## config.mk

```make
export PLATFORM = ihp-sg13g2
export DESIGN_NAME = mem_access_unit
export DESIGN_NICKNAME = d
export VERILOG_FILES = /design/src/rtl/mem_access_unit.sv
export SDC_FILE = /design/constraint.sdc
export NUM_CORES = 1
export LEC_CHECK = 0
export ABC_AREA = 0
export BUFFER_PORTS_ARGS = -buffer_cell sg13g2_buf_2
export CELL_PAD_IN_SITES_DETAIL_PLACEMENT = 1
export CELL_PAD_IN_SITES_GLOBAL_PLACEMENT = 2
export CORE_ASPECT_RATIO = 0.75
export CORE_UTILIZATION = 30
export DETAILED_ROUTE_END_ITERATION = 7
export GPL_ROUTABILITY_DRIVEN = 0
export HOLD_SLACK_MARGIN = 0.12
export PLACE_DENSITY_LB_ADDON = 0.2
export SKIP_CTS_REPAIR_TIMING = 1
export SYNTH_ARGS = -nofsm -noshare
export SYNTH_HDL_FRONTEND = slang
export SYNTH_SLANG_ARGS = --single-unit
```

## constraint.sdc

```tcl
create_clock -name clk -period 1.5 [get_ports clk]
set_input_delay 0.075 -clock clk [delete_from_list [all_inputs] [get_ports clk]]
set_output_delay 0.075 -clock clk [all_outputs]
set_load 0.05 [all_outputs]
```

## src/rtl/mem_access_unit.sv

```systemverilog
// mem_access_unit: MEM-stage byte/half/word load-store unit with read-modify-write sub-word stores
module mem_access_unit #(
   parameter int ADDR_W = 9
) (
   input  logic              clk,
   input  logic              reset,
   input  logic              req_valid,
   input  logic              req_write,
   input  logic [1:0]        req_size,
   input  logic              req_signed,
   input  logic [31:0]       req_addr,
   input  logic [31:0]       req_wdata,
   output logic              stall,
   output logic [31:0]       rdata,
   output logic              rdata_valid,
   output logic              misalign,
   output logic              mem_wen,
   output logic [ADDR_W-1:0] mem_addr,
   output logic [31:0]       mem_din,
   input  logic [31:0]       mem_dout
);
   typedef enum logic {IDLE, RMW_WR} state_t;
   state_t            state, state_next;
   logic [ADDR_W-1:0] rmw_addr;
   logic [31:0]       rmw_data, merged, shifted, load_val;
   logic [4:0]        sh_amt;
   logic              bad, load_ok, capture;
   logic              unused_addr;
   // Upper address bits are dropped so accesses wrap inside the memory.
   assign unused_addr = ^req_addr[31:ADDR_W+2];
   assign sh_amt = {req_addr[1:0], 3'b000};
   assign bad = (req_size == 2'b11) || (req_size == 2'b01 && req_addr[0]) ||
                (req_size == 2'b10 && req_addr[1:0] != 2'b00);
   assign shifted = mem_dout >> sh_amt;
   assign load_ok = state == IDLE && req_valid && !req_write && !bad;
   // Lane extraction with sign/zero extension; word loads pass through untouched.
   always_comb begin
      load_val = req_size == 2'b00 ? {{24{req_signed & shifted[7]}}, shifted[7:0]} :
                 req_size == 2'b01 ? {{16{req_signed & shifted[15]}}, shifted[15:0]} : mem_dout;
   end
   // Current memory word with the addressed lane(s) replaced by the store data.
   always_comb begin
      merged = req_size == 2'b00 ?
               (mem_dout & ~(32'h0000_00FF << sh_amt)) | ({24'd0, req_wdata[7:0]} << sh_amt) :
               (mem_dout & ~(32'h0000_FFFF << sh_amt)) | ({16'd0, req_wdata[15:0]} << sh_amt);
   end
   // Next state and memory/pipeline controls; stall and write drop as soon as reset asserts.
   always_comb begin
      state_next = state;
      stall      = 1'b0;
      mem_wen    = 1'b0;
      mem_addr   = req_addr[ADDR_W+1:2];
      mem_din    = req_wdata;
      capture    = 1'b0;
      if (state == RMW_WR) begin
         mem_addr   = rmw_addr;
         mem_din    = rmw_data;
         mem_wen    = !reset;
         state_next = IDLE;
      end else if (req_valid && req_write && !bad) begin
         if (req_size == 2'b10) begin
            mem_wen = !reset;
         end else begin
            stall      = !reset;
            capture    = 1'b1;
            state_next = RMW_WR;
         end
      end
   end
   // State register.
   always_ff @(posedge clk or posedge reset) begin
      if (reset) state <= IDLE;
      else       state <= state_next;
   end
   // Latch address and merged word during the read phase of a sub-word store.
   always_ff @(posedge clk or posedge reset) begin
      if (reset) begin
         rmw_addr <= '0;
         rmw_data <= '0;
      end else if (capture) begin
         rmw_addr <= req_addr[ADDR_W+1:2];
         rmw_data <= merged;
      end
   end
   // Registered load result and misalignment pulse.
   always_ff @(posedge clk or posedge reset) begin
      if (reset) begin
         rdata       <= '0;
         rdata_valid <= 1'b0;
         misalign    <= 1'b0;
      end else begin
         rdata_valid <= load_ok;
         misalign    <= state == IDLE && req_valid && bad;
         if (load_ok) rdata <= load_val;
      end
   end
endmodule

```

==> results of run 1 <==
## layout make-up
cell class,instances,area (sq um)
clock buffers,17,749.3
clock inverters,4,21.77
fillers,1943,16380
inverters,53,295.7
multi-input cells,303,3983
flip-flops and latches,76,3723
repair buffers,284,2905
## layer usage
layer   track usage [%]  vias to the layer above  wire length [um]
Metal2            18.04                     2034             12950
Metal4           0.1046                        0               476
Metal3            14.04                       63             12120
Metal1                -                     2272                 -
Metal5                0                        -                 0
## per-stage QoR
stage	setup TNS, ns	instances	util (%)	setup WS, ns	power (uW)
finish	0	737	41.61	0.1344	7519
CTS	-0.3445	682	38.32	-0.07629	7489
global route	0	737	41.61	0.02513	7821
detailed placement	0	661	35.57	0.2049	5176
floorplan	0	475	-	0.3962	4637
global placement	0	661	35.57	0.2333	5143
## sequential cells by signal, indices dropped and copies added (netlist names)
name,flops
misalign,1
rdata,32
rdata_valid,1
rmw_addr,9
rmw_data,32
state,1
## cell usage after synthesis (all sizes together)
| cell | number | area, sq um |
|---|---|---|
| nand3 | 2 | 18.14 |
| or2 | 10 | 90.72 |
| nor2 | 6 | 47.17 |
| a21oi | 3 | 27.22 |
| buf | 43 | 636.9 |
| nand2b | 11 | 99.79 |
| mux4 | 1 | 38.10 |
| a21o | 2 | 27.22 |
| nor2b | 4 | 36.29 |
| a22oi | 72 | 781.1 |
| nand3b | 7 | 88.91 |
| o21ai | 47 | 426.4 |
| and2 | 1 | 9.072 |
| and3 | 1 | 12.70 |
| or3 | 1 | 12.70 |
| nand2 | 17 | 123.4 |
| inv | 53 | 293.9 |
| nand4 | 1 | 10.89 |
| dfrbpq | 76 | 3723 |
| mux2 | 116 | 2105 |
| nor3 | 1 | 16.33 |
## worst max-delay path, cell delays in order
cell and delay, ns:
buf_2 0.10, buf_1 0.13, buf_1 0.16, buf_1 0.17, buf_1 0.19, nand3b_1 0.12
o21ai_1 0.06, a22oi_1 0.07, dlygate4sd3_1 0.40, a22oi_1 0.07
## kinds of logic after synthesis
kind of cell           Yosys count
AOI/OAI and AO/OA              124
muxes                          117
buffers and inverters           96
DFF                             76
and+or+nand+nor                 62
## power by group through the flow
stage | registers [uW] | logic, uW | clock network (uW)
2_1_floorplan | 3840 | 795 | 0
3_3_place_gp | 3560 | 1580 | 0
3_5_place_dp | 3570 | 1600 | 0
4_1_cts | 3560 | 1610 | 2320
5_1_grt | 3590 | 1810 | 2420
6_report | 3540 | 1690 | 2290
## how the worst min path moves through the flow
stage	from	endpoint	slack, ns	cells after the start
after CTS	req_addr[5]	rmw_addr[3]	-0.04	2
final	req_addr[1]	rdata[7]	0.12	4
after floorplan	req_valid	misalign	0.18	2
after global routing	req_addr[1]	rdata[7]	0.12	4
after detailed placement	req_valid	misalign	0.28	3
after global placement	req_valid	misalign	0.27	3
==> results.tsv, run 1 <==
stage	metric	value	unit
finish	share of layout cells above drive strength 1	27.14	%
global_routing	Total GRT Usage	7.949	%
clock_network	H-tree levels	4	
power_and_ir_drop	internal power	5666	uW
global_routing	vias in the first global route	4777	
synth	Netlist cell types	28	
finish	Final Net Count	838	
floorplan	die height	181.9	um
route	WL/cell	34.67	um
critical_path	Worst Setup EP	rdata[14]	
sta	hold_ws	0.1224	ns
finish	Inserted Diodes	0	
critical_path	CP required	1.67	ns
synth	XOR/XNOR Fraction of Synth Area	0	%
route	DR iter-0 viols	252	
clock_network	largest buffer count on any clock path	2	
global_routing	initial antenna violation count	0	
power_and_ir_drop	Leakage	1.050	uW
synth	Compound-Gate Fraction of Synth Area	14.63	%
floorplan	Die Footprint	41980	sq um
finish	most common library cell in the layout ignoring fill and taps	buf_2	
power_and_ir_drop	Sw Share	24.64	%
route	remaining antenna violation count	0	
sta	clk_skew	0.003462	ns
power_and_ir_drop	combinational share of power	22.5	%
clock_network	clock latency on the worst-skew pair	0.30	ns
synth	Gate Count Post-Synth	475	
sta	max-fanout violation count	1	
place	HPWL after DPL	21050	um
sta	Max Freq	0.7323	GHz
finish	Area Growth Syn to Fin	35.35	%
sta	worst slew pin tran	0.3275	ns
floorplan	Starting Density	30.74	%
sta	unrepaired setup endpoints after global routing	no	
power_and_ir_drop	Power Density	643.9	nW/um^2
clock_network	total CTS buffers	17	
sta	fin crit share	91.04	%
flow_run	max-cap violation count	0	
critical_path	CP startpoint	req_addr[1]	
floorplan	core area	28060	sq um
sta	setup violators final	0	
floorplan	Die Width	230.8	um
synth	mapped cell area	8627	sq um
place	Placed Area	9983	sq um
critical_path	worst-case reg-to-reg path depth	6	
sta	final critical-path required period	1.366	ns
synth	Synth Area per Inst	18.16	sq um
finish	commonest non-fill, non-tap cells in the layout	173 x buf_2, 116 x mux2_1, 76 x dfrbpq_1	
critical_path	crit path DAT	1.54	ns
critical_path	worst r2r src	state	
floorplan	num ports	180	
critical_path	r2r setup slk	0.32	ns
global_routing	largest net degree at the start of global routing	17	
critical_path	Critical Path Fanout Max	8	
clock_network	clock transition at the registers of the reported paths	0.03	ns
critical_path	Startpoint Class	input pin	
route	WL final	25550	um
route	DRT Pass-1 Iters	4	
synth	post-synthesis mux area share	24.84	%
sta	Final Max Tran Viols	0	
critical_path	Setup Crit Path Kind	input pin to flip-flop	
place	I/O Buffers	158	
sta	slew margin rel.	86.94	%
clock_network	total clock sinks	76	
synth	Post-Syn Nets	578	
floorplan	Core Rows	38	
finish	cell area after layout	11680	sq um
synth	Seq/Total Area, Yosys	43.17	%
power_and_ir_drop	Reg power frac	47.1	%
global_routing	global-route wire length before repair	36870	um
global_routing	global route overflow	0	
critical_path	Worst Setup End Kind	flip-flop	
critical_path	worst reg2reg path endpoint	rdata[14]	
route	DRC viols	0	
synth	Yosys warnings	1	
power_and_ir_drop	switching power	1852	uW
clock_network	Root Buffer	buf_8	
synth	main combinational cell family by area after synthesis	multiplexers	
power_and_ir_drop	clock share of power	30.4	%
status	violated checks	max-fanout violations	
route	Via Count	4369	
sta	Fin. Hold Viols	0	
synth	FF+latch count, synth	76	
status	status	complete, but fails checks	
min_path	hold crit path type	input pin to flip-flop	
route	via/cell ratio	5.928	
synth	Simple-Gate Fraction of Synth Area	6.564	%
floorplan	# Taps	0	
clock_network	CTS tree	done	
power_and_ir_drop	VDD IR-drop max	7.551	mV
(Power assumes the default switching activity.)
==> run 2, diff against run 1 <==
--- a/config.mk
+++ b/config.mk
@@ -9,7 +9,7 @@
 export BUFFER_PORTS_ARGS = -buffer_cell sg13g2_buf_2
 export CELL_PAD_IN_SITES_DETAIL_PLACEMENT = 1
 export CELL_PAD_IN_SITES_GLOBAL_PLACEMENT = 2
-export CORE_ASPECT_RATIO = 0.75
+export CORE_ASPECT_RATIO = 0.8
 export CORE_UTILIZATION = 30
 export DETAILED_ROUTE_END_ITERATION = 7
 export GPL_ROUTABILITY_DRIVEN = 0
==> run 2 against run 1 <==
Effect of this change: the run still ends with max-fanout violations unresolved; sequential share of layout area up 0.11 points; wire length up 0.99%; critical path depth down 6; core utilization up 0.13 points; clock power about the same; via count up 0.96%.
==> results.tsv, run 2 (synthesized netlist as in run 1, its figures left out) <==
stage	metric	value	unit
power_and_ir_drop	internal power	5659	uW
power_and_ir_drop	combinational share of power	22.4	%
finish	Area Growth Syn to Fin	34.89	%
route	remaining antenna violation count	0	
sta	Fin. Hold Viols	0	
critical_path	Worst Setup End Kind	output pin	
sta	final critical-path required period	1.369	ns
finish	Largest regs	rdata x32, rmw_data x32, rmw_addr x9	
critical_path	worst-case reg-to-reg path depth	5	
floorplan	# Taps	0	
finish	Inserted Diodes	0	
route	WL final	25810	um
power_and_ir_drop	Sw Share	24.58	%
clock_network	clock transition at the registers of the reported paths	0.03	ns
route	Via Count	4411	
finish	commonest non-fill, non-tap cells in the layout	172 x buf_2, 116 x mux2_1, 76 x dfrbpq_1	
power_and_ir_drop	Power Density	644.9	nW/um^2
floorplan	Starting Density	30.94	%
flow_run	max-cap violation count	0	
finish	Final Net Count	842	
route	routed wl Metal4	256	um
sta	max-fanout violation count	1	
clock_network	total clock sinks	76	
route	DR iter-0 viols	268	
global_routing	initial antenna violation count	0	
power_and_ir_drop	VDD IR-drop max	8.809	mV
sta	slew margin rel.	88.30	%
clock_network	Root Buffer	buf_8	
global_routing	vias in the first global route	4718	
min_path	HP Start	mem_dout[1]	
critical_path	worst reg2reg path endpoint	rdata[26]	
finish	Core Util, Final	41.74	%
critical_path	crit path DAT	1.29	ns
critical_path	Critical Path Fanout Max	8	
floorplan	Die Width	224.6	um
global_routing	Total GRT Usage	8.012	%
global_routing	global-route wire length before repair	36420	um
route	DRC viols	0	
route	WL/cell	34.83	um
clock_network	largest buffer count on any clock path	2	
status	status	complete, but fails checks	
critical_path	r2r setup slk	0.34	ns
clock_network	H-tree levels	4	
sta	clk_skew	0.004000	ns
power_and_ir_drop	Total Power	7505	uW
finish	Layout Cells excl Fill	741	
route	via/cell ratio	5.953	
route	wire length on Metal3	12520	um
finish	share of layout cells above drive strength 1	26.18	%
critical_path	worst r2r src	state	
critical_path	Setup Crit Path Kind	flip-flop to output pin	
clock_network	total CTS buffers	17	
sta	setup violators final	0	
floorplan	num ports	180	
min_path	hold path depth	4	
critical_path	CP required	1.42	ns
sta	Max Freq	0.7303	GHz
power_and_ir_drop	Leakage	1.042	uW
place	placed cell count	666	
place	I/O Buffers	158	
sta	Final Max Tran Viols	0	
floorplan	die height	186.7	um
floorplan	core area	27880	sq um
route	DRT Pass-1 Iters	4	
finish	Fillers	1923	
sta	setup TNS	0	ns
floorplan	Die Footprint	41930	sq um
power_and_ir_drop	clock share of power	30.4	%
place	HPWL after DPL	21300	um
min_path	hold crit path type	input pin to flip-flop	
critical_path	Startpoint Class	flip-flop	
sta	fin crit share	91.29	%
clock_network	CTS tree	done	
power_and_ir_drop	switching power	1845	uW
power_and_ir_drop	Reg power frac	47.2	%
sta	worst slew pin tran	0.2933	ns
route	Metal2 wire length	13030	um
sta	hold_ws	0.1045	ns
status	violated checks	max-fanout violations	
min_path	Hold Path Sink	rdata[1]	
global_routing	largest net degree at the start of global routing	17	
global_routing	global route overflow	0	
clock_network	clock latency on the worst-skew pair	0.30	ns
floorplan	Core Rows	39	
finish	most common library cell in the layout ignoring fill and taps	buf_2	
run 2: how the worst max path moves through the flow:
stage                     start          end  slack (ns)  cells after the start
floorplan                 state        stall        0.40                      7
global placement    req_addr[1]        stall        0.23                      8
detailed placement  req_addr[1]        stall        0.16                      8
CTS                       state        stall       -0.05                      7
global route              state   mem_din[1]      -0.007                      5
finish                    state  mem_addr[5]        0.13                      4
run 2: critical path, stage by stage (launching register included):
cell and delay (ns):
dfrbpq_1 0.19, buf_1 0.19, buf_1 0.25, mux2_1 0.22, buf_2 0.14
run 2: through the flow:
step | cell area, sq um | setup slack (ns)
2_1_floorplan | 8629 | 0.3962
5_1_grt | 11640 | -0.006807
3_3_place_gp | 10000 | 0.2287
4_1_cts | 10770 | -0.04633
3_5_place_dp | 10000 | 0.1592
6_report | 11640 | 0.1307
run 2: layer usage:
metal | global-route usage, % | vias up | share of wire [%]
Metal1 | - | 2282 | -
Metal2 | 18.29 | 2075 | 50
Metal3 | 14.20 | 54 | 49
Metal4 | 0 | 0 | 0.99
Metal5 | 0 | - | 0
run 2: layout make-up:
type	instances	area [sq um]	area share, %
Sequential cell	76	3723	31.99
Clock buffer	17	749.3	6.439
Inverter	53	295.7	2.541
Clock inverter	4	21.77	0.1871
Multi-Input combinational cell	303	3974	34.14
Timing Repair Buffer	288	2874	24.70
run 2: power groups by stage:
| stage | combinational, uW | sequential [uW] | clock [uW] |
|---|---|---|---|
| floorplan | 795 | 3840 | 0 |
| global placement | 1580 | 3560 | 0 |
| detailed placement | 1600 | 3570 | 0 |
| CTS | 1610 | 3550 | 2330 |
| global route | 1800 | 3590 | 2410 |
| finish | 1680 | 3540 | 2280 |
==> run 3, diff against run 2 <==
--- a/config.mk
+++ b/config.mk
@@ -15,7 +15,9 @@
 export GPL_ROUTABILITY_DRIVEN = 0
 export HOLD_SLACK_MARGIN = 0.12
 export PLACE_DENSITY_LB_ADDON = 0.2
+export RECOVER_POWER = 25
 export SKIP_CTS_REPAIR_TIMING = 1
+export SLEW_MARGIN = 20
 export SYNTH_ARGS = -nofsm -noshare
 export SYNTH_HDL_FRONTEND = slang
 export SYNTH_SLANG_ARGS = --single-unit
==> run 3 against run 2 <==
Effect of this change: the run still ends with max-fanout violations unresolved; clock power about the same; clock skew barely moved; via count shrank 0.66%; hold slack is essentially flat; die area unchanged; global-route usage unchanged; count of clock-buffer cells in the layout is the same; cell count unchanged; critical path type unchanged; critical endpoint unchanged.
==> results.tsv, run 3 (synthesized netlist as in run 1, its figures left out) <==
stage	metric	value	unit
clock_network	Root Buffer	buf_8	
critical_path	Worst Setup End Kind	output pin	
critical_path	crit path DAT	1.29	ns
sta	final critical-path required period	1.369	ns
clock_network	H-tree levels	4	
critical_path	Worst path slowest cell	buf_1	
floorplan	# Taps	0	
critical_path	Critical Path Fanout Max	8	
power_and_ir_drop	VDD IR-drop max	7.330	mV
route	DRC viols	0	
finish	share of layout cells above drive strength 1	21.59	%
route	via/cell ratio	5.914	
status	status	complete, but fails checks	
global_routing	global-route wire length before repair	36420	um
global_routing	initial antenna violation count	0	
sta	Final Max Tran Viols	0	
place	Setup Slack @ Placement	0.1592	ns
finish	most common library cell in the layout ignoring fill and taps	buf_2	
place	Placed Area	10000	sq um
finish	Area Growth Syn to Fin	34.17	%
route	WL final	25830	um
critical_path	Startpoint Class	flip-flop	
route	Via Count	4382	
sta	max-fanout violation count	1	
sta	Fin. Hold Viols	0	
clock_network	CTS tree	done	
place	HPWL after DPL	21300	um
sta	post-route setup slack	0.1307	ns
clock_network	clock transition at the registers of the reported paths	0.03	ns
power_and_ir_drop	Leakage	1.042	uW
critical_path	max incr delay on CP	0.25	ns
finish	Largest regs	rdata x32, rmw_data x32, rmw_addr x9	
critical_path	Setup Crit Path Kind	flip-flop to output pin	
sta	fin crit share	91.29	%
sta	clk_skew	0.003975	ns
sta	slew margin rel.	88.24	%
global_routing	vias in the first global route	4718	
place	I/O Buffers	158	
sta	Max Freq	0.7303	GHz
floorplan	core area	27880	sq um
status	violated checks	max-fanout violations	
sta	setup violators final	0	
clock_network	total clock sinks	76	
clock_network	largest buffer count on any clock path	2	
floorplan	Starting Density	30.94	%
flow_run	max-cap violation count	0	
finish	Fillers	1935	
global_routing	global route overflow	0	
critical_path	CP required	1.42	ns
sta	worst slew pin tran	0.2949	ns
critical_path	worst-path cell chain	buf_1, buf_1, mux2_1, buf_2	
power_and_ir_drop	Power Density	644.6	nW/um^2
finish	commonest non-fill, non-tap cells in the layout	139 x buf_2, 116 x mux2_1, 97 x buf_1	
min_path	hold crit path type	input pin to flip-flop	
floorplan	Core Rows	39	
finish	Inserted Diodes	0	
route	DR iter-0 viols	242	
critical_path	most frequent CP cell	buf_1	
route	WL/cell	34.86	um
clock_network	total CTS buffers	17	
route	remaining antenna violation count	0	
route	DRT Pass-1 Iters	4	
finish	Final Net Count	842	
floorplan	Die Footprint	41930	sq um
floorplan	Die Width	224.6	um
floorplan	die height	186.7	um
finish	cell area after layout	11580	sq um
clock_network	clock latency on the worst-skew pair	0.30	ns
global_routing	Total GRT Usage	8.012	%
global_routing	largest net degree at the start of global routing	17	
floorplan	num ports	180	
## run 3: changes by cell type in the layout (fill, tap and decap cells not counted)
| cell | change |
|---|---|
| buf_1 | +33 |
| buf_2 | -33 |
| inv_1 | +1 |
| inv_2 | -1 |
## run 3: final cells by class
class | instances | area [sq um] | area share (%)
clock buffer | 17 | 749.3 | 6.473
clock inverter | 4 | 21.77 | 0.1881
inverter | 53 | 293.9 | 2.539
multi-input combinational | 303 | 3974 | 34.33
sequential | 76 | 3723 | 32.16
timing repair buffer | 288 | 2814 | 24.31
## run 3: path summary, 6_finish.rpt
kind,slack [ns],end,cells after the start,from
max,0.13,mem_addr[5],4,state
min,0.10,rdata[1],4,mem_dout[1]
max reg2reg,0.34,rdata[26],5,state
min reg2reg,0.30,rdata[19],2,rdata[19]
max in group asynchronous,0.49,rdata[22],5,reset
min in group asynchronous,0.47,rmw_addr[3],3,reset
## run 3: stage by stage
step / std cells / hold WS [ns] / TNS [ns] / total power, uW / util (%)
after floorplan: 475 / 0.1827 / 0 / 4637 / -
after global placement: 666 / 0.2666 / 0 / 5141 / 35.87
after detailed placement: 666 / 0.2674 / 0 / 5174 / 35.87
after CTS: 687 / -0.06119 / -0.04633 / 7489 / 38.64
after global routing: 741 / 0.1277 / -0.006807 / 7764 / 41.52
final: 741 / 0.1042 / 0 / 7462 / 41.52
## run 3: power breakdown
group          internal, uW  switching, uW
Clock                  1600            679
Sequential             3360            175
Combinational           652            990
Total                  5620           1840
## run 3: critical path, delay by kind of cell (launching register included)
family   cells  cell delay, ns
flops        1            0.19
mux          1            0.22
buf+inv      3            0.58
## run 3: layer usage
metal	wire length [um]	vias up	GRT usage [%]
Metal1	-	2281	-
Metal4	132	0	0
Metal2	13210	2065	18.29
Metal3	12490	36	14.20
Metal5	0	-	0
